## src/rtl/bht_update_ctrl_if.sv

```systemverilog
// Fetch/resolve/SRAM signal bundle for bht_update_ctrl.
// slave = controller side, master = surrounding fetch/resolve/SRAM side.
interface bht_update_ctrl_if #(
    parameter int IDXW = 6
);
    logic            lookupValid;
    logic [IDXW-1:0] lookupIdx;
    logic            lookupGrant;
    logic            predValid;
    logic            predTaken;
    logic            resolveValid;
    logic [IDXW-1:0] resolveIdx;
    logic            resolveTaken;
    logic            resolveReady;
    logic            tblEn;
    logic            tblWe;
    logic [IDXW-1:0] tblIdx;
    logic [1:0]      tblWdata;
    logic [1:0]      tblRdata;
    logic            initBusy;

    modport slave (
        input  lookupValid, lookupIdx, resolveValid, resolveIdx, resolveTaken, tblRdata,
        output lookupGrant, predValid, predTaken, resolveReady,
        output tblEn, tblWe, tblIdx, tblWdata, initBusy
    );

    modport master (
        output lookupValid, lookupIdx, resolveValid, resolveIdx, resolveTaken, tblRdata,
        input  lookupGrant, predValid, predTaken, resolveReady,
        input  tblEn, tblWe, tblIdx, tblWdata, initBusy
    );
endinterface

```

## src/rtl/bht_update_ctrl.sv

```systemverilog
// BHT controller: arbitrates lookups against FIFO-buffered read-modify-write counter updates.
// Define BHT_INIT_SWEEP_EN to sweep every entry to weakly-not-taken (2'b01) after reset.
module bht_update_ctrl #(
    parameter int ENTRIES = 64,
    parameter int QDEPTH  = 4,
    parameter int IDXW    = $clog2(ENTRIES)
) (
    input logic              clk,
    input logic              reset,
    bht_update_ctrl_if.slave bus
);
    localparam int PTRW = $clog2(QDEPTH);
    localparam int CNTW = PTRW + 1;

`ifdef BHT_INIT_SWEEP_EN
    typedef enum logic [1:0] {ST_INIT = 2'd0, ST_RUN = 2'd1, ST_UPD_WR = 2'd2} state_t;
    localparam state_t RST_STATE = ST_INIT;
    logic [IDXW-1:0] init_cnt_q, init_cnt_d;
`else
    typedef enum logic [1:0] {ST_RUN = 2'd1, ST_UPD_WR = 2'd2} state_t;
    localparam state_t RST_STATE = ST_RUN;
`endif

    state_t          state_q, state_d;
    logic [CNTW-1:0] count_q, count_d;
    logic [PTRW-1:0] rd_ptr_q, rd_ptr_d;
    logic [PTRW-1:0] wr_ptr_q, wr_ptr_d;
    logic [IDXW-1:0] fifo_idx_q [QDEPTH];
    logic [IDXW-1:0] fifo_idx_d [QDEPTH];
    logic            fifo_tkn_q [QDEPTH];
    logic            fifo_tkn_d [QDEPTH];
    logic            pred_valid_q, pred_valid_d;

    logic            fifo_full_s, fifo_empty_s, enq_s, pop_s, grant_s, ready_s;
    logic            tbl_en_s, tbl_we_s;
    logic [IDXW-1:0] tbl_idx_s, head_idx_s;
    logic [1:0]      tbl_wdata_s;
    logic            head_tkn_s;

    function automatic logic [1:0] next_ctr(input logic [1:0] ctr, input logic taken);
        logic [1:0] nxt;
        case ({taken, ctr})
            3'b1_00: nxt = 2'b01;
            3'b1_01: nxt = 2'b11;
            3'b1_10: nxt = 2'b11;
            3'b1_11: nxt = 2'b11;
            3'b0_11: nxt = 2'b10;
            default: nxt = 2'b00;
        endcase
        return nxt;
    endfunction

    assign fifo_full_s  = (count_q == CNTW'(QDEPTH));
    assign fifo_empty_s = (count_q == {CNTW{1'b0}});
    assign head_idx_s   = fifo_idx_q[rd_ptr_q];
    assign head_tkn_s   = fifo_tkn_q[rd_ptr_q];

    // Arbitration FSM: next state and SRAM command; everything held quiet while reset is high.
    always_comb begin
        state_d     = state_q;
        grant_s     = 1'b0;
        ready_s     = 1'b0;
        pop_s       = 1'b0;
        tbl_en_s    = 1'b0;
        tbl_we_s    = 1'b0;
        tbl_idx_s   = {IDXW{1'b0}};
        tbl_wdata_s = 2'b00;
`ifdef BHT_INIT_SWEEP_EN
        init_cnt_d  = init_cnt_q;
`endif
        if (reset) begin
            state_d = RST_STATE;
        end else begin
            case (state_q)
`ifdef BHT_INIT_SWEEP_EN
                ST_INIT: begin
                    tbl_en_s    = 1'b1;
                    tbl_we_s    = 1'b1;
                    tbl_idx_s   = init_cnt_q;
                    tbl_wdata_s = 2'b01;
                    init_cnt_d  = init_cnt_q + 1'b1;
                    if (init_cnt_q == IDXW'(ENTRIES - 1)) begin
                        state_d = ST_RUN;
                    end else begin
                        state_d = ST_INIT;
                    end
                end
`endif
                ST_RUN: begin
                    ready_s = !fifo_full_s;
                    // A full FIFO outranks lookups so updates cannot starve.
                    if (fifo_full_s) begin
                        tbl_en_s  = 1'b1;
                        tbl_idx_s = head_idx_s;
                        state_d   = ST_UPD_WR;
                    end else if (bus.lookupValid) begin
                        grant_s   = 1'b1;
                        tbl_en_s  = 1'b1;
                        tbl_idx_s = bus.lookupIdx;
                    end else if (!fifo_empty_s) begin
                        tbl_en_s  = 1'b1;
                        tbl_idx_s = head_idx_s;
                        state_d   = ST_UPD_WR;
                    end else begin
                        tbl_en_s  = 1'b0;
                    end
                end
                ST_UPD_WR: begin
                    ready_s     = !fifo_full_s;
                    tbl_en_s    = 1'b1;
                    tbl_we_s    = 1'b1;
                    tbl_idx_s   = head_idx_s;
                    tbl_wdata_s = next_ctr(bus.tblRdata, head_tkn_s);
                    pop_s       = 1'b1;
                    state_d     = ST_RUN;
                end
                default: begin
                    state_d = RST_STATE;
                end
            endcase
        end
    end

    assign enq_s = bus.resolveValid && ready_s;

    // Update FIFO bookkeeping; readiness is from the registered count, so a pop never frees a same-cycle slot.
    always_comb begin
        fifo_idx_d = fifo_idx_q;
        fifo_tkn_d = fifo_tkn_q;
        if (enq_s) begin
            fifo_idx_d[wr_ptr_q] = bus.resolveIdx;
            fifo_tkn_d[wr_ptr_q] = bus.resolveTaken;
            wr_ptr_d             = wr_ptr_q + 1'b1;
        end else begin
            wr_ptr_d             = wr_ptr_q;
        end
        if (pop_s) begin
            rd_ptr_d = rd_ptr_q + 1'b1;
        end else begin
            rd_ptr_d = rd_ptr_q;
        end
        count_d      = count_q + CNTW'(enq_s) - CNTW'(pop_s);
        pred_valid_d = grant_s;
    end

    // Control state registers with synchronous reset.
    always_ff @(posedge clk) begin
        if (reset) begin
            state_q      <= RST_STATE;
            count_q      <= {CNTW{1'b0}};
            rd_ptr_q     <= {PTRW{1'b0}};
            wr_ptr_q     <= {PTRW{1'b0}};
            pred_valid_q <= 1'b0;
`ifdef BHT_INIT_SWEEP_EN
            init_cnt_q   <= {IDXW{1'b0}};
`endif
        end else begin
            state_q      <= state_d;
            count_q      <= count_d;
            rd_ptr_q     <= rd_ptr_d;
            wr_ptr_q     <= wr_ptr_d;
            pred_valid_q <= pred_valid_d;
`ifdef BHT_INIT_SWEEP_EN
            init_cnt_q   <= init_cnt_d;
`endif
        end
    end

    // FIFO payload storage; validity is tracked by the pointers alone.
    always_ff @(posedge clk) begin
        fifo_idx_q <= fifo_idx_d;
        fifo_tkn_q <= fifo_tkn_d;
    end

    assign bus.lookupGrant  = grant_s;
    assign bus.resolveReady = ready_s;
    assign bus.tblEn        = tbl_en_s;
    assign bus.tblWe        = tbl_we_s;
    assign bus.tblIdx       = tbl_idx_s;
    assign bus.tblWdata     = tbl_wdata_s;
    assign bus.predValid    = pred_valid_q;
    // The SRAM output register supplies the counter the cycle after the grant.
    assign bus.predTaken    = pred_valid_q & bus.tblRdata[1];
`ifdef BHT_INIT_SWEEP_EN
    assign bus.initBusy     = (state_q == ST_INIT);
`else
    assign bus.initBusy     = 1'b0;
`endif
endmodule
```

## src/flat_wrapper.sv

```systemverilog
// flat-port wrapper written by rule: the top's interface ports become plain ports
module bht_update_ctrl_flat 
#(
    parameter int ENTRIES = 64,
    parameter int QDEPTH  = 4,
    parameter int IDXW    = $clog2(ENTRIES)
)
  (clk, reset, bus_lookupValid, bus_lookupIdx, bus_resolveValid, bus_resolveIdx, bus_resolveTaken, bus_tblRdata, bus_lookupGrant, bus_predValid, bus_predTaken, bus_resolveReady, bus_tblEn, bus_tblWe, bus_tblIdx, bus_tblWdata, bus_initBusy);
  bht_update_ctrl_if #(.IDXW(IDXW)) bus_i ();
  input logic clk;
  input logic reset;
  input wire logic [$bits(bus_i.lookupValid)-1:0] bus_lookupValid;
  input wire logic [$bits(bus_i.lookupIdx)-1:0] bus_lookupIdx;
  input wire logic [$bits(bus_i.resolveValid)-1:0] bus_resolveValid;
  input wire logic [$bits(bus_i.resolveIdx)-1:0] bus_resolveIdx;
  input wire logic [$bits(bus_i.resolveTaken)-1:0] bus_resolveTaken;
  input wire logic [$bits(bus_i.tblRdata)-1:0] bus_tblRdata;
  output wire logic [$bits(bus_i.lookupGrant)-1:0] bus_lookupGrant;
  output wire logic [$bits(bus_i.predValid)-1:0] bus_predValid;
  output wire logic [$bits(bus_i.predTaken)-1:0] bus_predTaken;
  output wire logic [$bits(bus_i.resolveReady)-1:0] bus_resolveReady;
  output wire logic [$bits(bus_i.tblEn)-1:0] bus_tblEn;
  output wire logic [$bits(bus_i.tblWe)-1:0] bus_tblWe;
  output wire logic [$bits(bus_i.tblIdx)-1:0] bus_tblIdx;
  output wire logic [$bits(bus_i.tblWdata)-1:0] bus_tblWdata;
  output wire logic [$bits(bus_i.initBusy)-1:0] bus_initBusy;
  assign bus_i.lookupValid = bus_lookupValid;
  assign bus_i.lookupIdx = bus_lookupIdx;
  assign bus_i.resolveValid = bus_resolveValid;
  assign bus_i.resolveIdx = bus_resolveIdx;
  assign bus_i.resolveTaken = bus_resolveTaken;
  assign bus_i.tblRdata = bus_tblRdata;
  assign bus_lookupGrant = bus_i.lookupGrant;
  assign bus_predValid = bus_i.predValid;
  assign bus_predTaken = bus_i.predTaken;
  assign bus_resolveReady = bus_i.resolveReady;
  assign bus_tblEn = bus_i.tblEn;
  assign bus_tblWe = bus_i.tblWe;
  assign bus_tblIdx = bus_i.tblIdx;
  assign bus_tblWdata = bus_i.tblWdata;
  assign bus_initBusy = bus_i.initBusy;
  bht_update_ctrl #(.ENTRIES(ENTRIES), .QDEPTH(QDEPTH), .IDXW(IDXW)) u_core (.clk(clk), .reset(reset), .bus(bus_i));
endmodule
```

## config.mk

```make
export PLATFORM = asap7
export DESIGN_NAME = bht_update_ctrl_flat
export DESIGN_NICKNAME = d
export VERILOG_FILES = /design/src/rtl/bht_update_ctrl_if.sv /design/src/rtl/bht_update_ctrl.sv /design/src/flat_wrapper.sv
export SDC_FILE = /design/constraint.sdc
export NUM_CORES = 1
export LEC_CHECK = 0
export ABC_CLOCK_PERIOD_IN_PS = 705
export BUFFER_PORTS_ARGS = -buffer_cell BUFx4_ASAP7_75t_R
export CAP_MARGIN = 20
export CELL_PAD_IN_SITES_DETAIL_PLACEMENT = 0
export CELL_PAD_IN_SITES_GLOBAL_PLACEMENT = 1
export CORE_MARGIN = 2
export CORE_UTILIZATION = 50
export CORNER = BC
export CTS_BUF_LIST = BUFx8_ASAP7_75t_R
export CTS_CLUSTER_DIAMETER = 10
export DETAILED_ROUTE_END_ITERATION = 10
export GPL_ROUTABILITY_DRIVEN = 0
export PLACE_DENSITY_LB_ADDON = 0.1
export SYNTH_ARGS = -nofsm -noshare
export SYNTH_HDL_FRONTEND = slang
export SYNTH_SLANG_ARGS = --single-unit
```

## constraint.sdc

```tcl
# times in ps, capacitances in fF
create_clock -name clk -period 705 [get_ports clk]
set_input_delay 35.25 -clock clk [delete_from_list [all_inputs] [get_ports clk]]
set_output_delay 35.25 -clock clk [all_outputs]
set_load 1 [all_outputs]
```

==> out/qor.yml, run 1 <==
synth_area_leader_cell: "DFFHQNx1_ASAP7_75t_R"
post_cts_resize_count: 0
max_cap_viol_count: 0
fin_util: 0.6047
n_antenna_cell: 0
synth_fp_nets: 273
drt_first_iter_violations: 125
placement.setup.worst_slack_ps: 453.5
worst_slew_margin: 0.4512
insertion_delay_ps: 36
first_global_vias: 1956
kind_of_path_behind_the_tightest_hold_check: "input pin to register"
tritoncts: "built"
crit_path_buffers_inverters: 1
final-setup-viol-count: 0
final_min_period_over_clock_period: 0.4127
cts_max_path_buffers: 2
crit_fanout: 30
rows: 28
ys_top_cells_by_area: "DFFHQNx1_ASAP7_75t_R 35%, AND4x1_ASAP7_75t_R 8.5%, AO21x2_ASAP7_75t_R 8.5%"
first_pass_iters: 4
timing.critical_path.arrival_ps: 256
cts.clk_slew.worst_paths_ps: 13
floorplan.initialDensity: 0.5281
io_buffers: 32
crit_path_cell_trace: "OA211x2 -> OA211x2 -> OR3x1 -> BUFx4"
endpoint_kind: "output port"
grt.total_usage: 0.05582
cts_hold_buffers: 0
core_area_um2: 59.19
critPathMostFrequentCell: "OA211x2_ASAP7_75t_R"
result_of_the_run: "finished, final reports clean"
finalSetupTns_ps: 0
synth_cell_types: 31
final_period_minus_worst_setup_slack_ps: 290.9
timing.critical_path.from: "u_core.rd_ptr_q[1]$_SDFFE_PP0P_"
power.total_uw: 313.7
share_of_final_layout_standard_cells_stronger_than_drive_strength_1: 0.4337
maxSlewViolCount: 0
worstSetupStartpointType: "register"
fin_skew_ps: 2.436
worst_ep_required_time_ps: 670
finish.net_count: 298
r2r_cells: 8
criticalPathCategory: "register to output port"
post_synth_instance_area_um2: 31.26
fill_cells: 353
cts_made_buffers: 5
endpoints_failing_hold: 0
critical_path.reg2reg.startpoint: "u_core.state_q[0]$_SDFFE_PP1P_"
ios: 34
crit_family: "flip-flops"
final_critical_path_setup_slack_ps: 414.1
die-area_um2: 141.8
drtAntennaViolNets: 0
clock-root-buffer: "BUFx8_ASAP7_75t_R"
grt_max_degree: 33
grt_remaining_overflow: 0
yosysWarnings: 1
vias_per_cell: 6.704
p_leak_uw: 0.02369
routed_via_count: 2246
layoutNonFillerInstCount: 335
routed_wirelength_um: 643
vdd_ir_drop_max_v: 0.001745
fmax_mhz: 3437
place_inst: 327
route.detailed.drc: 0
grt_pass1_wl_um: 1010
area_growth_pct: 14.50
fp.dieH_um: 11.91
synthesis.area_per_instance_um2: 0.1236
tightest_slew_ps: 175.6
worstReg2RegEnd: "u_core.count_q[2]$_SDFF_PP0_"
r2r_setup_slack_ps: 462
worstSetupPathDepth: 4
critical-path-slowest-cell: "DFFHQNx1_ASAP7_75t_R"
synth-seq-area-share: 0.3545
post-dp-hpwl_um: 487.1
postSynthCellCount: 253
critPathMaxStageDelay_ps: 99
setup_repair_after_global_routing_missed_its_margin: "false"
synth_top_area_share: 0.3545
power_density_mw_per_mm2: 8765
cts_htree_levels: 2
postCtsSetupRepairBufs: 0
die_w_um: 11.91
synth.ff_latch_count: 38
critPathCapture: "bus_tblIdx[4]"
post_drt_wl_per_cell_um: 1.919
clock_sinks: 38
==> synthesized netlist by cell type, drive strengths merged <==
cell type / instances
OA21: 8
AOI211: 1
AOI21: 4
FA: 1
BUF: 14
AO32: 1
OR3: 8
AND2: 11
OA211: 20
NAND2: 16
AO31: 2
NOR2: 3
AND4: 29
OR4: 6
AO211: 1
DFFHQN: 38
AND3: 12
TIELO: 1
INV: 41
AO21: 32
XNOR2: 4
==> registers in the layout (all words and copies together), names as in the netlist <==
name                  flops
u_core.bus.predValid      1
u_core.state_q            2
u_core.wr_ptr_q           2
u_core.fifo_tkn_q         4
u_core.fifo_idx_q        24
u_core.count_q            3
u_core.rd_ptr_q           2
==> cell usage in the layout, fill, tap and decap left out, types with 6 or more instances in the layout <==
| cell | count |
|---|---|
| AND4x1_ASAP7_75t_R | 26 |
| NAND2x1_ASAP7_75t_R | 16 |
| AO21x2_ASAP7_75t_R | 26 |
| OR3x1_ASAP7_75t_R | 7 |
| BUFx8_ASAP7_75t_R | 6 |
| DFFHQNx1_ASAP7_75t_R | 38 |
| BUFx4_ASAP7_75t_R | 32 |
| OA21x2_ASAP7_75t_R | 8 |
| INVx1_ASAP7_75t_R | 41 |
| AND3x1_ASAP7_75t_R | 10 |
| AO21x1_ASAP7_75t_R | 6 |
| AND2x2_ASAP7_75t_R | 11 |
| OA211x2_ASAP7_75t_R | 20 |
==> routing by layer <==
metal  GRT usage  vias up  routed length, um
M5       0.01210        0                 12
M4       0.02126       13                 62
M2        0.1480     1188                303
M3       0.09177      113                263
M1             -      932                  -
M7             0        -                  0
M6             0        0                  0
==> stage by stage <==
| stage | area, um2 | hold WS [ps] |
|---|---|---|
| floorplan | 31.26 | 31.65 |
| global placement | 34.64 | 37.86 |
| detailed placement | 34.64 | 37.86 |
| CTS | 35.79 | 14.44 |
| global route | 35.79 | 13.96 |
| finish | 35.79 | 14.57 |
==> area by class of cell <==
type                    instances  area [um2]  area share
clock buffers                   6       1.050     0.02933
multi-input cells             159       16.77      0.4684
clock inverters                 2      0.1021    0.002851
inverters                      41       1.852     0.05173
tie cells                       1     0.04374    0.001222
flip-flops and latches         38       11.08      0.3096
well taps                      56       1.633     0.04562
repair buffers                 32       3.266     0.09124
==> how the worst min path moves through the flow <==
| stage | startpoint | endpoint | slack, ps | cells after the start |
|---|---|---|---|---|
| after floorplan | reset | u_core.count_q[1]$_SDFF_PP0_ | 32 | 1 |
| after global placement | u_core.fifo_idx_q[20]$_DFFE_PP_ | u_core.fifo_idx_q[20]$_DFFE_PP_ | 38 | 1 |
| after detailed placement | u_core.fifo_idx_q[20]$_DFFE_PP_ | u_core.fifo_idx_q[20]$_DFFE_PP_ | 38 | 1 |
| after CTS | reset | u_core.count_q[1]$_SDFF_PP0_ | 14 | 2 |
| after global routing | reset | u_core.count_q[1]$_SDFF_PP0_ | 14 | 2 |
| final | reset | u_core.count_q[1]$_SDFF_PP0_ | 15 | 2 |
==> logic make-up after synthesis <==
| group | synth area share |
|---|---|
| simple gates | 0.2598 |
| compound gates | 0.2491 |
| buf+inv | 0.1077 |
| flops | 0.3545 |
| xor+xnor | 0.02099 |
| fa+ha+maj | 0.006530 |
| other cells | 0.001399 |
==> power breakdown <==
group | total, uW | internal [uW] | switching [uW]
sequential | 142 | 124 | 17.9
clock | 66.5 | 39.2 | 27.3
combinational | 105 | 58.7 | 46.8
(Power assumes the default switching activity.)
==> run 2, diff against run 1 <==
Settings changed: ABC_CLOCK_PERIOD_IN_PS 705 to 242, CORE_UTILIZATION 50 to 42.
Clock period 705 ps to 242 ps, I/O delays scaled along.
==> out/qor.yml, run 2 (synthesis results as in run 1) <==
fin_skew_ps: 1.251  # -1.185 ps
die-area_um2: 159.4  # +12%
p_leak_uw: 0.02476  # +4.5%
io_buffers: 32  # unchanged
floorplan.initialDensity: 0.4377  # -0.09035
worst_ep_required_time_ps: 230  # -440 ps
timing.critical_path.arrival_ps: 213  # -42 ps
finalSetupTns_ps: 0  # unchanged
layout_top_registers: "u_core.fifo_idx_q: 24 flops, u_core.fifo_tkn_q: 4 flops, u_core.count_q: 3 flops"
drtAntennaViolNets: 0  # unchanged
post-dp-hpwl_um: 479.4  # -1.6%
area_growth_pct: 17.68
grt_pass1_wl_um: 1025  # +1.5%
layoutNonFillerInstCount: 350  # +4.5%
wl_m4_um: 46  # -26%
criticalPathCategory: "register to output port"
post_drt_wl_per_cell_um: 1.869  # -2.6%
postCtsSetupRepairBufs: 0  # unchanged
mostFrequentLayoutCells: "40 x INVx1_ASAP7_75t_R, 38 x DFFHQNx1_ASAP7_75t_R, 32 x BUFx4_ASAP7_75t_R, 26 x AND4x1_ASAP7_75t_R, 26 x AO21x2_ASAP7_75t_R"
setup_repair_after_global_routing_missed_its_margin: "false"
vias_per_cell: 6.323  # -5.7%
grt_remaining_overflow: 0  # unchanged
cts_max_path_buffers: 2  # unchanged
fill_cells: 394  # +12%
final_period_minus_worst_setup_slack_ps: 225.3
drt_first_iter_violations: 36  # -71%
rows: 31  # +11%
routed_wirelength_um: 654  # +1.7%
final_critical_path_setup_slack_ps: 16.69  # -397.4 ps
n_antenna_cell: 0  # unchanged
grt_max_degree: 33  # unchanged
max_reg_flops: 24  # unchanged
globalRoutem2Util: 0.1196  # -0.02840
worst_slew_margin: 0.7851  # +0.3339
grt.total_usage: 0.04884  # -0.006983
layout.cells.most_common: "INVx1_ASAP7_75t_R"
first_pass_iters: 2  # -2
tightest_slew_ps: 68.75  # -106.9 ps
power.total_uw: 925.8  # +200%
crit_fanout: 30  # unchanged
registers.top_by_ff_count: "u_core.fifo_idx_q"
power_density_mw_per_mm2: 25170  # +190%
clockPowerShare: 0.219  # +0.007
kind_of_path_behind_the_tightest_hold_check: "input pin to register"
fin_util: 0.5151  # -0.08957
clock_sinks: 38  # unchanged
worstSetupStartpointType: "register"
result_of_the_run: "finished, final reports clean"
cts_made_buffers: 5  # unchanged
final_min_period_over_clock_period: 0.9310
core_area_um2: 71.41  # +21%
wl_m2_um: 317  # +4.6%
route.detailed.drc: 0  # unchanged
power_switching_share: 0.2931  # about the same
clock-root-buffer: "BUFx8_ASAP7_75t_R"
fmax_mhz: 4438
endpoints_failing_hold: 0  # unchanged
finish.net_count: 307  # +3.0%
vdd_ir_drop_max_v: 0.004700  # +170%
fp.dieH_um: 12.63  # +6.1%
share_of_final_layout_standard_cells_stronger_than_drive_strength_1: 0.4549  # +0.02117
tritoncts: "built"
ios: 34  # unchanged
die_w_um: 12.63  # +6.1%
pwr-share-comb: 0.347  # +0.011
cts_htree_levels: 2  # unchanged
max_cap_viol_count: 0  # unchanged
endpoint_kind: "output port"
m3RoutedLength_um: 275  # +4.6%
routed_via_count: 2213  # -1.5%
grt_use_m3: 0.08723  # -0.004533
cell_internal_pwr_uw: 654.4  # +200%
power_frac_seq: 0.435  # -0.017
grt_busiest_layer: "M2"
placement.setup.worst_slack_ps: 27.49  # -426.1 ps
cts.clk_slew.worst_paths_ps: 11  # about the same
first_global_vias: 1990  # +1.7%
grt_util_m4: 0.01888  # -0.002376
insertion_delay_ps: 36  # about the same
place_inst: 341  # +4.3%
power.switching_uw: 271.4  # +200%
maxSlewViolCount: 0  # unchanged
final-setup-viol-count: 0  # unchanged
## run 2: cell type report
type	count	area (um2)	area share
tie	1	0.04374	0.001189
inverter	41	1.852	0.05034
multi-input combinational	159	16.77	0.4558
clock buffer	6	1.050	0.02854
sequential	38	11.08	0.3012
timing repair buffer	41	4.039	0.1098
tap	62	1.808	0.04915
clock inverter	2	0.1458	0.003964
## run 2: metrics by stage
stage	hold WS [ps]	area, um2
final	4.019	36.79
after global routing	2.995	36.79
after CTS	2.760	36.79
after detailed placement	30.44	35.52
after global placement	30.81	35.52
after floorplan	8.500	31.26
## run 2: layer usage
metal	vias to the layer above	part of all wire
M5	0	0.023
M6	0	0
M1	951	-
M7	-	0
M2	1166	0.48
M3	83	0.42
M4	13	0.070
## run 2: critical path: stages, from the launching register on
cell and delay (ps):
DFFHQNx1_ASAP7_75t_R 36, BUFx3_ASAP7_75t_R 35, NAND2x1_ASAP7_75t_R 9, OA211x2_ASAP7_75t_R 29, OA211x2_ASAP7_75t_R 23, OR3x1_ASAP7_75t_R 20
BUFx4_ASAP7_75t_R 18
## run 2: what timing repair did
action / in CTS / in global routing
setup endpoints to repair: 0 / 0
hold endpoints to repair: 1 / 0
gates resized for setup: 0 / 0
hold buffers: 1 / 0
## run 2: power groups by stage
stage                     Combinational, uW  Clock (uW)  Sequential [uW]
after floorplan                         277           0              410
after global placement                  322           0              410
after detailed placement                322           0              411
after CTS                               323         205              403
after global routing                    338         213              406
final                                   321         202              402
## run 2: path summary, 6_finish.rpt
path	start	end	slack [ps]	cells after the start
setup / recovery	u_core.rd_ptr_q[1]$_SDFFE_PP0P_	bus_tblIdx[4]	17	6
hold / removal	reset	u_core.count_q[1]$_SDFF_PP0_	4	3
setup reg to reg	u_core.state_q[1]$_SDFFE_PP0P_	u_core.count_q[2]$_SDFF_PP0_	32	8
hold reg to reg	u_core.fifo_idx_q[14]$_DFFE_PP_	u_core.fifo_idx_q[14]$_DFFE_PP_	37	1
==> run 3, diff against run 2 <==
Settings changed: CTS_CLUSTER_SIZE set to 14, GPL_ROUTABILITY_DRIVEN 0 to unset, SETUP_SLACK_MARGIN set to 40.0.
==> out/qor.yml, run 3 (synthesis results as in run 1) <==
result_of_the_run: "finished, final reports clean"
hold_depth: 3  # unchanged
grt_max_degree: 33  # unchanged
criticalPathCategory: "register to output port"
post-dp-hpwl_um: 487.6  # +1.7%
maxSlewViolCount: 0  # unchanged
min_from: "reset"
routed_via_count: 2424  # +9.5%
endpoint_kind: "output port"
routabilityCongestion: 0.5429
worst_ep_required_time_ps: 230  # about the same
worst_slew_margin: 0.8180  # +0.03284
max_cap_viol_count: 0  # unchanged
final-seq-area_um2: 11.12  # +0.39%
insertion_delay_ps: 36  # about the same
cts_htree_levels: 2  # unchanged
fin_util: 0.5312  # +0.01613
vias_per_cell: 6.790  # +7.4%
die-area_um2: 159.4  # unchanged
worst_hold_path.endpoint: "u_core.count_q[1]$_SDFF_PP0_"
routed_wirelength_um: 750  # +15%
floorplan.initialDensity: 0.4377  # unchanged
worstSetupStartpointType: "register"
layout_top_registers: "u_core.fifo_idx_q: 24 flops, u_core.fifo_tkn_q: 4 flops, u_core.count_q: 3 flops"
fill_cells: 399  # +1.3%
rows: 31  # unchanged
power_density_mw_per_mm2: 24210  # -3.8%
n_antenna_cell: 0  # unchanged
grt_use_m3: 0.09226  # +0.005033
r2r_setup_slack_ps: 32  # about the same
vdd_ir_drop_max_v: 0.004857  # +3.3%
io_buffers: 32  # unchanged
globalRoutem2Util: 0.1344  # +0.01480
crit_path_buffers_inverters: 2  # unchanged
final-setup-viol-count: 0  # unchanged
endpoints_failing_hold: 0  # unchanged
grt.total_usage: 0.05275  # +0.003909
clock_sinks: 38  # unchanged
fp.dieH_um: 12.63  # unchanged
worstReg2RegEnd: "u_core.count_q[2]$_SDFF_PP0_"
grt_util_m4: 0.02035  # +0.001471
grt_pass1_wl_um: 1102  # +7.5%
critPathMostFrequentCell: "OA211x2_ASAP7_75t_R"
core_area_um2: 71.41  # unchanged
critPathMaxStageDelay_ps: 53  # +17 ps
postPlaceCellArea_um2: 35.43  # -0.25%
area_growth_pct: 21.36
fmax_mhz: 4563  # +2.8%
r2r_cells: 9  # +1
crit_fanout: 15  # -50%
mostFrequentLayoutCells: "41 x INVx1_ASAP7_75t_R, 35 x DFFHQNx1_ASAP7_75t_R, 30 x BUFx4_ASAP7_75t_R, 26 x AND4x1_ASAP7_75t_R, 26 x AO21x2_ASAP7_75t_R"
kind_of_path_behind_the_tightest_hold_check: "input pin to register"
crit_path_cell_trace: "BUFx4f -> OA211x2 -> OA211x2 -> OR3x1 -> BUFx4"
drt_first_iter_violations: 48  # +33%
tightest_slew_ps: 58.25  # -10.51 ps
route.detailed.drc: 0  # unchanged
max_reg_flops: 24  # unchanged
first_global_vias: 2057  # +3.4%
layoutNonFillerInstCount: 357  # +2.0%
critical_path.reg2reg.startpoint: "u_core.state_q[0]$_SDFFE_PP1P_"
finish.net_count: 315  # +2.6%
post_drt_wl_per_cell_um: 2.101  # +12%
place_inst: 339  # -0.59%
drtAntennaViolNets: 0  # unchanged
multi_input_comb_area_um2: 16.96  # +1.1%
layout.cells.most_common: "INVx1_ASAP7_75t_R"
p_leak_uw: 0.02679  # +8.2%
final_min_period_over_clock_period: 0.9056  # -0.02545
setup_repair_after_global_routing_missed_its_margin: "true"
cts_made_buffers: 5  # unchanged
final_area_um2: 37.94  # +3.1%
timing.critical_path.arrival_ps: 207  # -6 ps
final_period_minus_worst_setup_slack_ps: 219.2  # -6.160 ps
first_pass_iters: 2  # unchanged
critical-path-slowest-cell: "DFFHQNx2_ASAP7_75t_R"
grt_remaining_overflow: 0  # unchanged
crit_family: "flip-flops"
finalSetupTns_ps: 0  # unchanged
worst_hold_margin_ps: 5.748  # +1.729 ps
tritoncts: "built"
clock-root-buffer: "BUFx8_ASAP7_75t_R"
fin_skew_ps: 1.873  # +0.6221 ps
cts.clk_slew.worst_paths_ps: 12  # about the same
share_of_final_layout_standard_cells_stronger_than_drive_strength_1: 0.4814  # +0.02649
grt_busiest_layer: "M2"
cts_max_path_buffers: 2  # unchanged
ios: 34  # unchanged
registers.top_by_ff_count: "u_core.fifo_idx_q"
die_w_um: 12.63  # unchanged
-- run 3: cell count changes in the layout (fill, tap and decap cells not counted), sizes merged --
| cell | delta |
|---|---|
| BUF | +7 |
-- run 3: final cells by class --
class	instances	area share
multi-input combinational	159	0.4470
clock inverter	2	0.002306
clock buffer	5	0.02306
timing repair buffer	49	0.1364
inverter	41	0.04919
tie	1	0.001153
sequential	38	0.2932
tap	62	0.04766
-- run 3: worst max-delay path by stage --
stage	slack [ps]	startpoint	cells past startpoint	end
5_1_grt	19	u_core.rd_ptr_q[1]$_SDFFE_PP0P_	5	bus_tblIdx[2]
2_1_floorplan	8	u_core.count_q[1]$_SDFF_PP0_	9	u_core.count_q[2]$_SDFF_PP0_
3_3_place_gp	25	u_core.count_q[0]$_SDFF_PP0_	8	u_core.count_q[2]$_SDFF_PP0_
3_5_place_dp	23	u_core.count_q[0]$_SDFF_PP0_	8	u_core.count_q[2]$_SDFF_PP0_
4_1_cts	30	u_core.rd_ptr_q[1]$_SDFFE_PP0P_	6	bus_tblIdx[0]
6_report	23	u_core.rd_ptr_q[1]$_SDFFE_PP0P_	5	bus_tblIdx[2]
-- run 3: per-stage QoR --
stage / setup WS, ps / total power (uW)
after floorplan: 8.170 / 688.5
after global placement: 25.10 / 730.8
after detailed placement: 22.84 / 731.4
after CTS: 30.39 / 918.8
after global routing: 18.75 / 944.8
final: 22.85 / 918.6
-- run 3: repair_timing --
action	in CTS	in global routing
setup endpoints to repair	9	9
pin swaps	11	0
cloned	0	2
setup buffers	8	0
gates resized for setup	15	5
hold buffers	1	0
endpoints found under the hold margin	1	0
-- run 3: tightest hold or removal path: stages --
cell	delay, ps
BUFx2_ASAP7_75t_R	10
BUFx4_ASAP7_75t_R	20
NOR2x1_ASAP7_75t_R	9
-- run 3: where the power goes --
part	internal, uW	total, uW	switching [uW]
clock	95.6	177	81.7
sequential	361	405	44.2
combinational	189	336	147
total	646	919	273
-- run 3: per-layer routing --
metal,share of wire,wire length (um)
M7,0,0
M6,0,0
M5,0.013,10
M4,0.079,59
M3,0.44,332
M2,0.46,347
